[src/rtl/pc_fetch_ctrl_pkg.sv]
// pc_fetch_ctrl_pkg
// Shared definitions for the instruction-fetch front end: the fetch state
// encoding, instruction width, PC step size and the default reset PC.
// No ports; imported by pc_fetch_ctrl, pc_next_sel and pc_fetch_ctrl_if.

package pc_fetch_ctrl_pkg;

    // S_REQ  : request on the memory bus, waiting for gnt
    // S_WAIT : one request outstanding, waiting for rvalid
    // S_HOLD : instruction presented to decode, waiting for if_ready
    typedef enum logic [1:0] {
        S_REQ  = 2'd0,
        S_WAIT = 2'd1,
        S_HOLD = 2'd2
    } fetch_state_t;

    localparam int INSTR_W = 32;
    localparam int PC_STEP = 4;

    localparam logic [31:0] DEFAULT_RESET_PC = 32'h0000_0000;

endpackage

[src/rtl/pc_fetch_ctrl_if.sv]
// pc_fetch_ctrl_if
// Bundles the three handshakes around the fetch stage:
//   imem_*     : req/gnt/rvalid fetch channel to instruction memory
//   if_*       : valid/ready channel to the decode stage
//   redirect_* : branch/jump redirect from later pipeline stages
// modport master : the fetch controller's view
// modport slave  : the surrounding pipeline/memory view

interface pc_fetch_ctrl_if #(
    parameter int ADDR_W = 32
);
    import pc_fetch_ctrl_pkg::*;

    logic               redirect_valid;
    logic [ADDR_W-1:0]  redirect_pc;

    logic               imem_req;
    logic [ADDR_W-1:0]  imem_addr;
    logic               imem_gnt;
    logic               imem_rvalid;
    logic [INSTR_W-1:0] imem_rdata;

    logic               if_valid;
    logic               if_ready;
    logic [ADDR_W-1:0]  if_pc;
    logic [ADDR_W-1:0]  if_pc4;
    logic [INSTR_W-1:0] if_instr;

    modport master (
        input  redirect_valid, redirect_pc,
        output imem_req, imem_addr,
        input  imem_gnt, imem_rvalid, imem_rdata,
        output if_valid, if_pc, if_pc4, if_instr,
        input  if_ready
    );

    modport slave (
        output redirect_valid, redirect_pc,
        input  imem_req, imem_addr,
        output imem_gnt, imem_rvalid, imem_rdata,
        input  if_valid, if_pc, if_pc4, if_instr,
        output if_ready
    );

endinterface

[src/rtl/pc_fetch_ctrl_next_sel.sv]
// pc_next_sel
// Combinational next-PC selection for the fetch stage.
// Ports:
//   state          in  current fetch state
//   gnt            in  memory accepted the request this cycle
//   redirect_valid in  branch/jump taken this cycle
//   redirect_pc    in  redirect target (low two bits ignored)
//   pc             in  current PC register
//   pc_next        out value the PC register takes at the next edge

module pc_next_sel
    import pc_fetch_ctrl_pkg::*;
#(
    parameter int ADDR_W = 32
) (
    input  fetch_state_t      state,
    input  logic              gnt,
    input  logic              redirect_valid,
    input  logic [ADDR_W-1:0] redirect_pc,
    input  logic [ADDR_W-1:0] pc,
    output logic [ADDR_W-1:0] pc_next
);

    logic [ADDR_W-1:0] redirect_aligned;

    // Instructions are word aligned, so the low two target bits are masked off.
    assign redirect_aligned = redirect_pc & ~ADDR_W'(3);

    // A redirect always wins, even over a grant in the same cycle; otherwise
    // the PC only advances when memory accepts the request. The add wraps
    // naturally at 2^ADDR_W.
    always_comb begin
        pc_next = pc;
        if (redirect_valid) begin
            pc_next = redirect_aligned;
        end else if (state == S_REQ && gnt) begin
            pc_next = pc + ADDR_W'(PC_STEP);
        end
    end

endmodule

[src/rtl/pc_fetch_ctrl.sv]
// pc_fetch_ctrl
// Instruction-fetch front end: owns the PC, issues one outstanding fetch at a
// time to instruction memory and presents each fetched word to decode. Branch
// and jump redirects replace the PC and discard any fetch they make stale.
// Ports:
//   clk  in  rising-edge clock
//   rst  in  asynchronous active-high reset
//   bus  pc_fetch_ctrl_if.master: imem req/gnt/rvalid channel, decode
//        valid/ready channel and redirect inputs

module pc_fetch_ctrl
    import pc_fetch_ctrl_pkg::*;
#(
    parameter int                ADDR_W   = 32,
    parameter logic [ADDR_W-1:0] RESET_PC = ADDR_W'(DEFAULT_RESET_PC)
) (
    input  logic                  clk,
    input  logic                  rst,
    pc_fetch_ctrl_if.master       bus
);

    fetch_state_t       state;
    logic [ADDR_W-1:0]  pc;
    logic [ADDR_W-1:0]  pc_next;
    logic [ADDR_W-1:0]  fetch_pc;
    logic               kill;
    logic               in_req;
    logic               if_valid_q;
    logic [ADDR_W-1:0]  if_pc_q;
    logic [ADDR_W-1:0]  if_pc4_q;
    logic [INSTR_W-1:0] if_instr_q;

    pc_next_sel #(
        .ADDR_W (ADDR_W)
    ) u_next_sel (
        .state          (state),
        .gnt            (bus.imem_gnt),
        .redirect_valid (bus.redirect_valid),
        .redirect_pc    (bus.redirect_pc),
        .pc             (pc),
        .pc_next        (pc_next)
    );

    // The reset state is S_REQ, so the request is masked while rst is high;
    // this keeps imem_req low during reset and lets it rise in the very first
    // cycle after rst falls without spending a cycle in an idle state.
    assign in_req        = (state == S_REQ) && !rst;
    assign bus.imem_req  = in_req;
    assign bus.imem_addr = in_req ? pc : '0;

    assign bus.if_valid  = if_valid_q;
    assign bus.if_pc     = if_pc_q;
    assign bus.if_pc4    = if_pc4_q;
    assign bus.if_instr  = if_instr_q;

    // Fetch FSM. kill marks the single outstanding fetch as stale after a
    // redirect; its response is swallowed when it arrives. rvalid outside
    // S_WAIT is ignored. The decode-side registers only change on capture,
    // so they hold steady under backpressure.
    always_ff @(posedge clk or posedge rst) begin
        if (rst) begin
            state      <= S_REQ;
            pc         <= RESET_PC;
            fetch_pc   <= '0;
            kill       <= 1'b0;
            if_valid_q <= 1'b0;
            if_pc_q    <= '0;
            if_pc4_q   <= '0;
            if_instr_q <= '0;
        end else begin
            pc <= pc_next;
            case (state)
                S_REQ: begin
                    if (bus.imem_gnt) begin
                        fetch_pc <= pc;
                        kill     <= bus.redirect_valid;
                        state    <= S_WAIT;
                    end
                end
                S_WAIT: begin
                    if (bus.imem_rvalid) begin
                        if (kill || bus.redirect_valid) begin
                            kill  <= 1'b0;
                            state <= S_REQ;
                        end else begin
                            if_instr_q <= bus.imem_rdata;
                            if_pc_q    <= fetch_pc;
                            if_pc4_q   <= fetch_pc + ADDR_W'(PC_STEP);
                            if_valid_q <= 1'b1;
                            state      <= S_HOLD;
                        end
                    end else if (bus.redirect_valid) begin
                        kill <= 1'b1;
                    end
                end
                S_HOLD: begin
                    if (bus.redirect_valid || bus.if_ready) begin
                        if_valid_q <= 1'b0;
                        state      <= S_REQ;
                    end
                end
                default: begin
                    state <= S_REQ;
                end
            endcase
        end
    end

endmodule

[src/flat_wrapper.sv]
// flat-port wrapper written by rule: the top's interface ports become plain ports
module pc_fetch_ctrl_flat import pc_fetch_ctrl_pkg::*;
#(
    parameter int                ADDR_W   = 32,
    parameter logic [ADDR_W-1:0] RESET_PC = ADDR_W'(DEFAULT_RESET_PC)
)
  (clk, rst, bus_redirect_valid, bus_redirect_pc, bus_imem_req, bus_imem_addr, bus_imem_gnt, bus_imem_rvalid, bus_imem_rdata, bus_if_valid, bus_if_pc, bus_if_pc4, bus_if_instr, bus_if_ready);
  pc_fetch_ctrl_if #(.ADDR_W(ADDR_W)) bus_i ();
  input  logic clk;
  input  logic rst;
  input wire logic [$bits(bus_i.redirect_valid)-1:0] bus_redirect_valid;
  input wire logic [$bits(bus_i.redirect_pc)-1:0] bus_redirect_pc;
  output wire logic [$bits(bus_i.imem_req)-1:0] bus_imem_req;
  output wire logic [$bits(bus_i.imem_addr)-1:0] bus_imem_addr;
  input wire logic [$bits(bus_i.imem_gnt)-1:0] bus_imem_gnt;
  input wire logic [$bits(bus_i.imem_rvalid)-1:0] bus_imem_rvalid;
  input wire logic [$bits(bus_i.imem_rdata)-1:0] bus_imem_rdata;
  output wire logic [$bits(bus_i.if_valid)-1:0] bus_if_valid;
  output wire logic [$bits(bus_i.if_pc)-1:0] bus_if_pc;
  output wire logic [$bits(bus_i.if_pc4)-1:0] bus_if_pc4;
  output wire logic [$bits(bus_i.if_instr)-1:0] bus_if_instr;
  input wire logic [$bits(bus_i.if_ready)-1:0] bus_if_ready;
  assign bus_i.redirect_valid = bus_redirect_valid;
  assign bus_i.redirect_pc = bus_redirect_pc;
  assign bus_imem_req = bus_i.imem_req;
  assign bus_imem_addr = bus_i.imem_addr;
  assign bus_i.imem_gnt = bus_imem_gnt;
  assign bus_i.imem_rvalid = bus_imem_rvalid;
  assign bus_i.imem_rdata = bus_imem_rdata;
  assign bus_if_valid = bus_i.if_valid;
  assign bus_if_pc = bus_i.if_pc;
  assign bus_if_pc4 = bus_i.if_pc4;
  assign bus_if_instr = bus_i.if_instr;
  assign bus_i.if_ready = bus_if_ready;
  pc_fetch_ctrl #(.ADDR_W(ADDR_W), .RESET_PC(RESET_PC)) u_core (.clk(clk), .rst(rst), .bus(bus_i));
endmodule
[config.mk]
export PLATFORM = ihp-sg13g2
export DESIGN_NAME = pc_fetch_ctrl_flat
export DESIGN_NICKNAME = d
export VERILOG_FILES = /design/src/rtl/pc_fetch_ctrl_pkg.sv /design/src/rtl/pc_fetch_ctrl_if.sv /design/src/rtl/pc_fetch_ctrl_next_sel.sv /design/src/rtl/pc_fetch_ctrl.sv /design/src/flat_wrapper.sv
export SDC_FILE = /design/constraint.sdc
export NUM_CORES = 1
export LEC_CHECK = 0
export BUFFER_PORTS_ARGS = -buffer_cell sg13g2_buf_1
export CAP_MARGIN = 20
export CORE_UTILIZATION = 31
export CTS_CLUSTER_DIAMETER = 80
export DETAILED_ROUTE_END_ITERATION = 12
export PLACE_DENSITY = 0.63
export SYNTH_ARGS = -nofsm -noshare
export SYNTH_HDL_FRONTEND = slang
export SYNTH_HIERARCHICAL = 1
export SYNTH_SLANG_ARGS = --single-unit
[constraint.sdc]
create_clock -name clk -period 4.9 [get_ports clk]
set_clock_uncertainty 0.15 [all_clocks]
set_input_delay 0.98 -clock clk [delete_from_list [all_inputs] [get_ports clk]]
set_output_delay 0.98 -clock clk [all_outputs]
set_load 0.005 [all_outputs]
==> impl_results.md, run 1 <==
* Mean Syn Cell Area at 19.6 sq um
* Fmax at 342 MHz
* Hold Crit Depth at 2
* Design Area, Final at 17200 sq um
* Synth Register Bits at 162
* Core Area at 45800 sq um
* DRC at 0
* Most frequent cells in the layout: 275 x buf_1, 162 x dfrbpq_1, 81 x mux2_1, 65 x nand2_1, 58 x o21ai_1
* RSZ-0062 raised after global routing: no
* Worst Hold Class: flip-flop to flip-flop
* Kind of start point of the critical path: input port
* CP Cell Sequence: buf_1 -> nor3_2 -> buf_1 -> buf_1 -> and2_1 -> buf_1
* DR WL/cell at 30.6 um
* Tap cells at 0
* Post-CTS Setup Bufs at 0
* Slew @ Worst Pin at 478 ps
* Die height at 252 um
* Layout cell share with drive strength beyond 1 at 5.79%
* Final core utilization at 37.5%
* Max-cap violations at 0
* Crit path max fanout at 8
* Final nets at 1071
* Synth Net Count at 812
* Die Area at 63400 sq um
* Slowest library cell on the worst path: buf_1
* Max Buffers Root-to-Sink at 3
* Clk pwr share at 28.6%
* Crit-path most repeated cell: buf_1
* Number of iterations in the first detailed-routing pass at 5
* Via count at 6192
* Dpl cells at 950
* Row count at 56
* Cells after Synth at 742
* Switching share of power at 21.6%
* Sink Count at 162
* Global Route Usage Sum at 6.33%
* Power Density at 286 nW/um^2
* Sequential share of power at 54.8%
* R2R setup slack at 2840 ps
* Switching pwr at 1.06 mW
* Largest area contributor in the synthesized netlist: dfrbpq_1
* Largest stage delay, worst path at 210 ps
* Antenna Violating Nets Remaining at 0
* Max-fanout violation count at 1
* Fin cells at 1001
* Failing checks: max-fanout violations
* Dpl cell area at 15700 sq um
* Yosys cell types at 34
* Kind of critical path: input port to output pin
* Slew headroom at 80.9%
* Initial core utilization at 31.8%
* Worst Path Arrival at 1800 ps
* Routed WL at 30700 um
* Hold buffers post-CTS at 0
* 1st-iter DRT viols at 320
* Die Wd at 252 um
* Clk slew on worst S/H paths at 30 ps
* Tcrit/Tclk final at 59.7%
* HPWL Detailed at 24700 um
* Crit path required time at 3770 ps
* Most common cell after layout, fill and taps aside: buf_1
* Initial antenna violation count at 0
* PortBufs at 197
* Cts bufs inserted at 49
* Routability Congestion at 0.510
* Yosys top cell area share at 54.5%
* Vias in the first global route at 6498
* Netlist Area Pre-Place at 14600 sq um
* Largest net degree at the start of global routing at 17
* Cts repair resizes at 0
* GRT overflow at 0
* TritonCTS clock tree: done
* Fin Setup TNS at 0 ps
* P_leak at 1890 nW
* Clock Latency Late Sink at 370 ps
* Tmin final at 2930 ps
* Root Buffer: buf_8
* I/O pin total at 200
* Cells on worst reg2reg path at 6
* Peak supply drop at 5.06 mV
* Post-DR vias/cell at 6.19
* Antenna diodes at 0
* Internal at 3.85 mW
* Hold Fails Final Rpt at 0
* Largest cells by area after synthesis: dfrbpq_1 54%, mux2_1 10%, o21ai_1 3.6%
* Comb pwr share at 16.7%
* CP endpoint kind: output pin
* Outcome: finished with violations
* Ys Warns at 5
* Hold slack at 130 ps
* Total number of H-tree levels at 5
* Final Max Tran Viols at 0
* Register area share after synthesis at 54.5%
* First-pass GRT wire length at 45700 um
* Final setup violating endpoints at 0
* P&R area growth vs syn at 18.0%
[path summary, 6_finish.rpt]
path,start,to
min reg2reg,u_core/bus.if_pc4[3]$_DFFE_PP0P_,u_core/bus.if_pc4[3]$_DFFE_PP0P_
max in group asynchronous,rst,u_core/pc[27]$_DFF_PP0_
min in group asynchronous,rst,u_core/bus.if_pc4[6]$_DFFE_PP0P_
max reg2reg,u_core/state[1]$_DFFE_PP0P_,u_core/bus.if_pc[3]$_DFFE_PP0P_
max,rst,bus_imem_addr[22]
min,u_core/bus.if_pc4[3]$_DFFE_PP0P_,u_core/bus.if_pc4[3]$_DFFE_PP0P_
[power groups by stage]
stage,combinational (mW),sequential (mW),clock (mW)
after floorplan,0.587,2.65,0
after global placement,0.836,2.70,0
after detailed placement,0.841,2.71,0
after CTS,0.847,2.70,1.43
after global routing,0.928,2.74,1.49
final,0.819,2.69,1.41
[critical path: cells and delay by family]
family / cells / cell delay (ps)
buf+inv: 4 / 540
simple gates: 2 / 280
[synth_stat cells, drive strengths merged]
cell type and instances:
a21o 21, a21oi 9, a221oi 1, a22oi 3, and2 47, and3 6
and4 9, buf 67, dfrbpq 162, inv 26, mux2 82, nand2 66
nand2b 4, nand3 30, nand3b 3, nand4 38, nor2 14, nor2b 7
nor3 22, nor4 17, o21ai 58, or2 4, or3 1, or4 8
xnor2 13, xor2 24
[kinds of logic (layout without fill, tap and decap cells)]
family | Yosys count | in the layout | share of synthesized area, %
compound gates | 92 | 92 | 6.33
xor+xnor | 37 | 37 | 3.69
flops | 162 | 162 | 54.5
mux | 82 | 82 | 10.2
buf+inv | 93 | 352 | 7.04
simple gates | 276 | 276 | 18.3
[per-layer routing]
layer / routed length (um) / share of wire, % / vias up / track usage [%]
Metal1: - / - / 3229 / -
Metal2: 14300 / 47 / 2848 / 14.0
Metal5: 0 / 0 / - / 0
Metal4: 685 / 2.2 / 0 / 0.116
Metal3: 15700 / 51 / 115 / 11.5
[metrics by stage]
stage	setup slack [ps]	total power, mW
floorplan	806	3.24
global placement	1950	3.53
detailed placement	1940	3.55
CTS	1940	4.97
global route	1870	5.16
finish	1970	4.92
[sequential cells by signal, indices dropped and copies added (netlist names)]
name / flops
u_core/pc: 32
u_core/bus.if_instr: 32
u_core/fetch_pc: 32
u_core/state: 2
u_core/bus.if_pc: 32
u_core/kill: 1
u_core/bus.if_pc4: 30
u_core/bus.if_valid: 1
[final cells by class]
class / count / area [sq um]
fillers: 2861 / 28600
flip-flops and latches: 162 / 7940
multi-input cells: 487 / 5610
repair buffers: 275 / 2000
clock buffers: 49 / 1500
inverters: 26 / 142
clock inverters: 2 / 10.9
Power figures use the tool's default switching activity.
==> run 2, diff against run 1 <==
--- a/config.mk
+++ b/config.mk
@@ -10,7 +10,7 @@
 export CORE_UTILIZATION = 31
 export CTS_CLUSTER_DIAMETER = 80
 export DETAILED_ROUTE_END_ITERATION = 12
-export PLACE_DENSITY = 0.63
+export PLACE_DENSITY = 0.65
 export SYNTH_ARGS = -nofsm -noshare
 export SYNTH_HDL_FRONTEND = slang
 export SYNTH_HIERARCHICAL = 1
==> constraint.sdc (replaced) <==
create_clock -name clk -period 2.6 [get_ports clk]
set_clock_uncertainty 0.15 [all_clocks]
set_input_delay 0.52 -clock clk [delete_from_list [all_inputs] [get_ports clk]]
set_output_delay 0.52 -clock clk [all_outputs]
set_load 0.005 [all_outputs]
==> run 2 against run 1 <==
  * The flow still finishes with violations (max-fanout violations)
  * Flip-flop and latch count did not move
  * Die area did not move
  * First-iteration DRC count fell by 27%
  * Clock power rose by 87%
  * Clock-buffer cell count did not move
  * Register-to-register slack got worse by 2100 ps
  * Critical endpoint is now bus_imem_addr[25]
==> impl_results.md, run 2 (synthesized netlist as in run 1, its figures left out) <==
* RSZ-0062 raised after global routing: no
* Crit path required time at 1930 ps
* Tmin final at 2170 ps
* Fin cells at 1018
* Switching pwr at 2.00 mW
* Power Density at 535 nW/um^2
* Tap cells at 0
* Cts bufs inserted at 49
* Peak supply drop at 5.97 mV
* Sink Count at 162
* Hold slack at 129 ps
* Max-fanout violation count at 1
* Post-DR vias/cell at 6.09
* GRT overflow at 0
* Dpl cells at 967
* Clock Latency Late Sink at 370 ps
* Max Buffers Root-to-Sink at 3
* Post-CTS Setup Bufs at 0
* Largest stage delay, worst path at 270 ps
* Metal4 Routed Length at 554 um
* WL Metal3 at 15700 um
* Kind of start point of the critical path: flip-flop
* Die height at 252 um
* Fin Setup TNS at 0 ps
* Antenna diodes at 0
* Crit path max fanout at 8
* Routed WL at 31100 um
* Internal at 7.26 mW
* Die Wd at 252 um
* Root Buffer: buf_8
* Pre-CTS WS at 423 ps
* Switching share of power at 21.6%
* Worst Path Arrival at 1500 ps
* Clk pwr share at 28.5%
* Design Area, Final at 17300 sq um
* Kind of critical path: flip-flop to output pin
* I/O pin total at 200
* Antenna Violating Nets Remaining at 0
* Clk slew on worst S/H paths at 30 ps
* Initial antenna violation count at 0
* Final core utilization at 37.8%
* Final nets at 1088
* Slew headroom at 83.7%
* Filler Cells Inserted at 2878
* Reg area at 7940 sq um
* PortBufs at 197
* Final setup margin at 428 ps
* Comb pwr share at 16.7%
* Hold Fails Final Rpt at 0
* Sequential share of power at 54.8%
* Tcrit/Tclk final at 83.5%
* DRC at 0
* TritonCTS clock tree: done
* Largest net degree at the start of global routing at 17
* Initial core utilization at 31.8%
* Core Area at 45800 sq um
* Area of the multi-input gates at 5610 sq um
* Number of iterations in the first detailed-routing pass at 4
* First-pass GRT wire length at 46700 um
* Fmax at 460 MHz
* Final setup violating endpoints at 0
* 1st-iter DRT viols at 233
* Vias in the first global route at 6577
* Die Area at 63400 sq um
* Via count at 6203
* DR WL/cell at 30.5 um
* Cts repair resizes at 0
* Slowest library cell on the worst path: nor3_2
* Failing checks: max-fanout violations
* Layout cell share with drive strength beyond 1 at 5.89%
* Max-cap violations at 0
* Global Route Usage Sum at 6.47%
* Dpl cell area at 15800 sq um
* Total power at 9.27 mW
* Slew @ Worst Pin at 408 ps
* P&R area growth vs syn at 18.9%
* Worst Hold Class: flip-flop to flip-flop
* P_leak at 1880 nW
* Metal2 Wirelength at 14800 um
* Outcome: finished with violations
* CP endpoint kind: output pin
* Crit-path most repeated cell: buf_1
* HPWL Detailed at 25200 um
* Routability Congestion at 0.519
* CP Cell Sequence: buf_1 -> nor3_2 -> buf_1 -> buf_1 -> and2_1 -> buf_1
* Hold buffers post-CTS at 0
* Most frequent cells in the layout: 291 x buf_1, 162 x dfrbpq_1, 81 x mux2_1, 65 x nand2_1, 58 x o21ai_1
* Most common cell after layout, fill and taps aside: buf_1
* Row count at 56
* Final Max Tran Viols at 0
* Total number of H-tree levels at 5
-- run 2: changes by cell type in the layout (fill, tap and decap cells not counted) --
cell	delta
buf_1	+16
buf_2	+1
inv_1	-1
inv_2	+1
-- run 2: final cells by class --
cell class | instances | share of cell area, %
inverter | 26 | 0.827
timing repair buffer | 292 | 12.2
sequential | 162 | 45.8
multi-input combinational | 487 | 32.4
clock buffer | 49 | 8.68
clock inverter | 2 | 0.0628
-- run 2: final timing paths --
kind                            slack, ps                              from                               end  depth (start not counted)
worst max-delay path                  430       u_core/state[1]$_DFFE_PP0P_                 bus_imem_addr[25]                          6
worst min-delay path                  130  u_core/bus.if_pc4[2]$_DFFE_PP0P_  u_core/bus.if_pc4[2]$_DFFE_PP0P_                          2
worst max register to register        770       u_core/state[1]$_DFFE_PP0P_           u_core/pc[22]$_DFF_PP0_                          7
worst min register to register        130  u_core/bus.if_pc4[2]$_DFFE_PP0P_  u_core/bus.if_pc4[2]$_DFFE_PP0P_                          2
max in group asynchronous            1420                               rst       u_core/state[0]$_DFFE_PP0P_                          4
min in group asynchronous             550                               rst            u_core/pc[3]$_DFF_PP0_                          3
-- run 2: power by group through the flow --
stage          combinational (mW)  sequential, mW  clock [mW]
3_3_place_gp                 1.58            5.09           0
2_1_floorplan                1.11            4.97           0
6_report                     1.55            5.08        2.64
5_1_grt                      1.75            5.18        2.80
4_1_cts                      1.60            5.10        2.68
3_5_place_dp                 1.59            5.13           0
-- run 2: worst max-delay path, delay by kind of cell (launching register included) --
kind / cells / cell delay, ps
buf+inv: 4 / 570
flops: 1 / 180
simple gates: 2 / 390
-- run 2: metal layers --
layer	GRT usage, %	vias to the layer above	share of wire, %
Metal1	-	3270	-
Metal2	14.7	2838	48
Metal3	11.5	93	51
Metal4	0	2	1.8
Metal5	0	-	0.013
==> run 3, diff against run 2 <==
--- a/config.mk
+++ b/config.mk
@@ -10,7 +10,7 @@
 export CORE_UTILIZATION = 31
 export CTS_CLUSTER_DIAMETER = 80
 export DETAILED_ROUTE_END_ITERATION = 12
-export PLACE_DENSITY = 0.65
+export PLACE_DENSITY = 0.63
 export SYNTH_ARGS = -nofsm -noshare
 export SYNTH_HDL_FRONTEND = slang
 export SYNTH_HIERARCHICAL = 1
==> constraint.sdc (replaced) <==
create_clock -name clk -period 2 [get_ports clk]
set_clock_uncertainty 0.15 [all_clocks]
set_input_delay 0.4 -clock clk [delete_from_list [all_inputs] [get_ports clk]]
set_output_delay 0.4 -clock clk [all_outputs]
set_load 0.005 [all_outputs]
==> run 3 against run 2 <==
  * The run still ends with max-fanout violations unresolved
  * Die area is the same
  * Power grew 30%
  * Non-clock buffer count shrank 1
  * Sequential share of layout area shrank 0.21 points
  * Critical endpoint is now bus_imem_addr[17]
==> impl_results.md, run 3 (synthesized netlist as in run 1, its figures left out) <==
* TritonCTS clock tree: done
* Bufs and invs on worst path at 3
* Layout cell share with drive strength beyond 1 at 7.37%
* Kind of start point of the critical path: flip-flop
* RSZ-0062 raised after global routing: no
* Routability Congestion at 0.513
* Tcrit/Tclk final at 88.0%
* Die Area at 63400 sq um
* Final Max Tran Viols at 0
* HPWL Detailed at 25200 um
* DR WL/cell at 30.6 um
* DRC at 0
* CP endpoint kind: output pin
* Power Density at 694 nW/um^2
* Critical path's top delay family: buffers and inverters
* CP Cell Sequence: nor3_2 -> buf_8 -> buf_4 -> and2_1 -> buf_1
* Routed WL at 31100 um
* Internal at 9.46 mW
* Slew headroom at 85.5%
* Outcome: finished with violations
* Die Wd at 252 um
* Cts bufs inserted at 49
* Sequential share of power at 54.7%
* Pre-CTS WS at 142 ps
* First-pass GRT wire length at 46500 um
* Most common cell after layout, fill and taps aside: buf_1
* Final setup violating endpoints at 0
* P&R area growth vs syn at 19.4%
* Max-fanout violation count at 1
* Initial antenna violation count at 0
* Initial core utilization at 31.8%
* Max-cap violations at 0
* Slew @ Worst Pin at 365 ps
* Kind of critical path: flip-flop to output pin
* Most frequent cells in the layout: 275 x buf_1, 162 x dfrbpq_1, 81 x mux2_1, 65 x nand2_1, 58 x o21ai_1
* GRT overflow at 0
* Crit path max fanout at 8
* Clock Latency Late Sink at 370 ps
* Die height at 252 um
* Vias in the first global route at 6586
* Total number of H-tree levels at 5
* Hold Fails Final Rpt at 0
* Worst Hold Class: input port to flip-flop
* P_leak at 1880 nW
* Root Buffer: buf_8
* Post-DR vias/cell at 6.08
* Slowest library cell on the worst path: dfrbpq_1
* Comb pwr share at 16.9%
* Design Area, Final at 17400 sq um
* Crit path required time at 1450 ps
* Tap cells at 0
* Fmax at 568 MHz
* Dpl cell area at 15900 sq um
* Sink Count at 162
* Post-CTS Setup Bufs at 0
* Antenna Violating Nets Remaining at 0
* Worst Path Arrival at 1210 ps
* Switching share of power at 21.7%
* Antenna diodes at 0
* Clk slew on worst S/H paths at 30 ps
* Number of iterations in the first detailed-routing pass at 4
* Core Area at 45800 sq um
* Clk pwr share at 28.4%
* Cts repair resizes at 0
* Largest net degree at the start of global routing at 17
* 1st-iter DRT viols at 280
* Via count at 6182
* Fin Setup TNS at 0 ps
* PortBufs at 197
* Global Route Usage Sum at 6.44%
* I/O pin total at 200
* Max Buffers Root-to-Sink at 3
* Final setup margin at 241 ps
* Switching pwr at 2.61 mW
* Tmin final at 1760 ps
* Hold buffers post-CTS at 0
* Failing checks: max-fanout violations
* Final nets at 1087
* Largest stage delay, worst path at 210 ps
* Row count at 56
* Peak supply drop at 17.6 mV
[run 3: cell types whose count changed in the layout (fill, tap and decap cells not counted)]
cell   before  now
buf_4       0    2
buf_1     291  275
buf_8      33   36
buf_2       1   11
inv_4       0    1
inv_2       1    0
[run 3: layout make-up]
type | count | area (sq um)
timing repair buffer | 291 | 2200
fill | 2855 | 28400
sequential | 162 | 7940
inverter | 26 | 147
clock inverter | 2 | 10.9
multi-input combinational | 487 | 5610
clock buffer | 49 | 1500
[run 3: power groups by stage]
stage,Sequential (mW),Combinational (mW),Clock (mW)
floorplan,6.45,1.44,0
global placement,6.61,2.10,0
detailed placement,6.66,2.10,0
CTS,6.63,2.11,3.49
global route,6.74,2.30,3.63
finish,6.60,2.04,3.43
[run 3: final timing paths]
path | depth (start not counted) | slack [ps] | startpoint | endpoint
min in group asynchronous | 2 | 180 | rst | u_core/fetch_pc[12]$_DFFE_PP0P_
max reg2reg | 8 | 320 | u_core/state[1]$_DFFE_PP0P_ | u_core/pc[25]$_DFF_PP0_
max in group asynchronous | 5 | 1030 | rst | u_core/bus.if_pc4[10]$_DFFE_PP0P_
max | 5 | 240 | u_core/state[1]$_DFFE_PP0P_ | bus_imem_addr[17]
min reg2reg | 2 | 130 | u_core/bus.if_pc4[12]$_DFFE_PP0P_ | u_core/bus.if_pc4[12]$_DFFE_PP0P_
min | 3 | 40 | bus_redirect_pc[4] | u_core/pc[4]$_DFF_PP0_
[run 3: worst register-to-register path: cells and delay by family, from the launching register on]
| kind | cells | stage delay (ps) |
|---|---|---|
| xor+xnor | 1 | 120 |
| buf+inv | 3 | 380 |
| flops | 1 | 210 |
| mux | 1 | 120 |
| simple gates | 3 | 570 |
[run 3: routing by layer]
| metal | track usage (%) | up-vias | wire length [um] |
|---|---|---|---|
| Metal1 | - | 3260 | - |
| Metal2 | 14.5 | 2827 | 14800 |
| Metal5 | 0 | - | 0 |
| Metal3 | 11.5 | 95 | 15700 |
| Metal4 | 0 | 0 | 562 |
[run 3: per-stage QoR]
step                      total power [mW]  instances  utilization (%)  hold WS (ps)
after CTS                             12.2       1017             38.0          12.3
after floorplan                       7.89        742                -           114
after detailed placement              8.76        966             34.7           128
after global placement                8.71        966             34.7           121
after global routing                  12.7       1017             38.0          6.44
final                                 12.1       1017             38.0          37.7
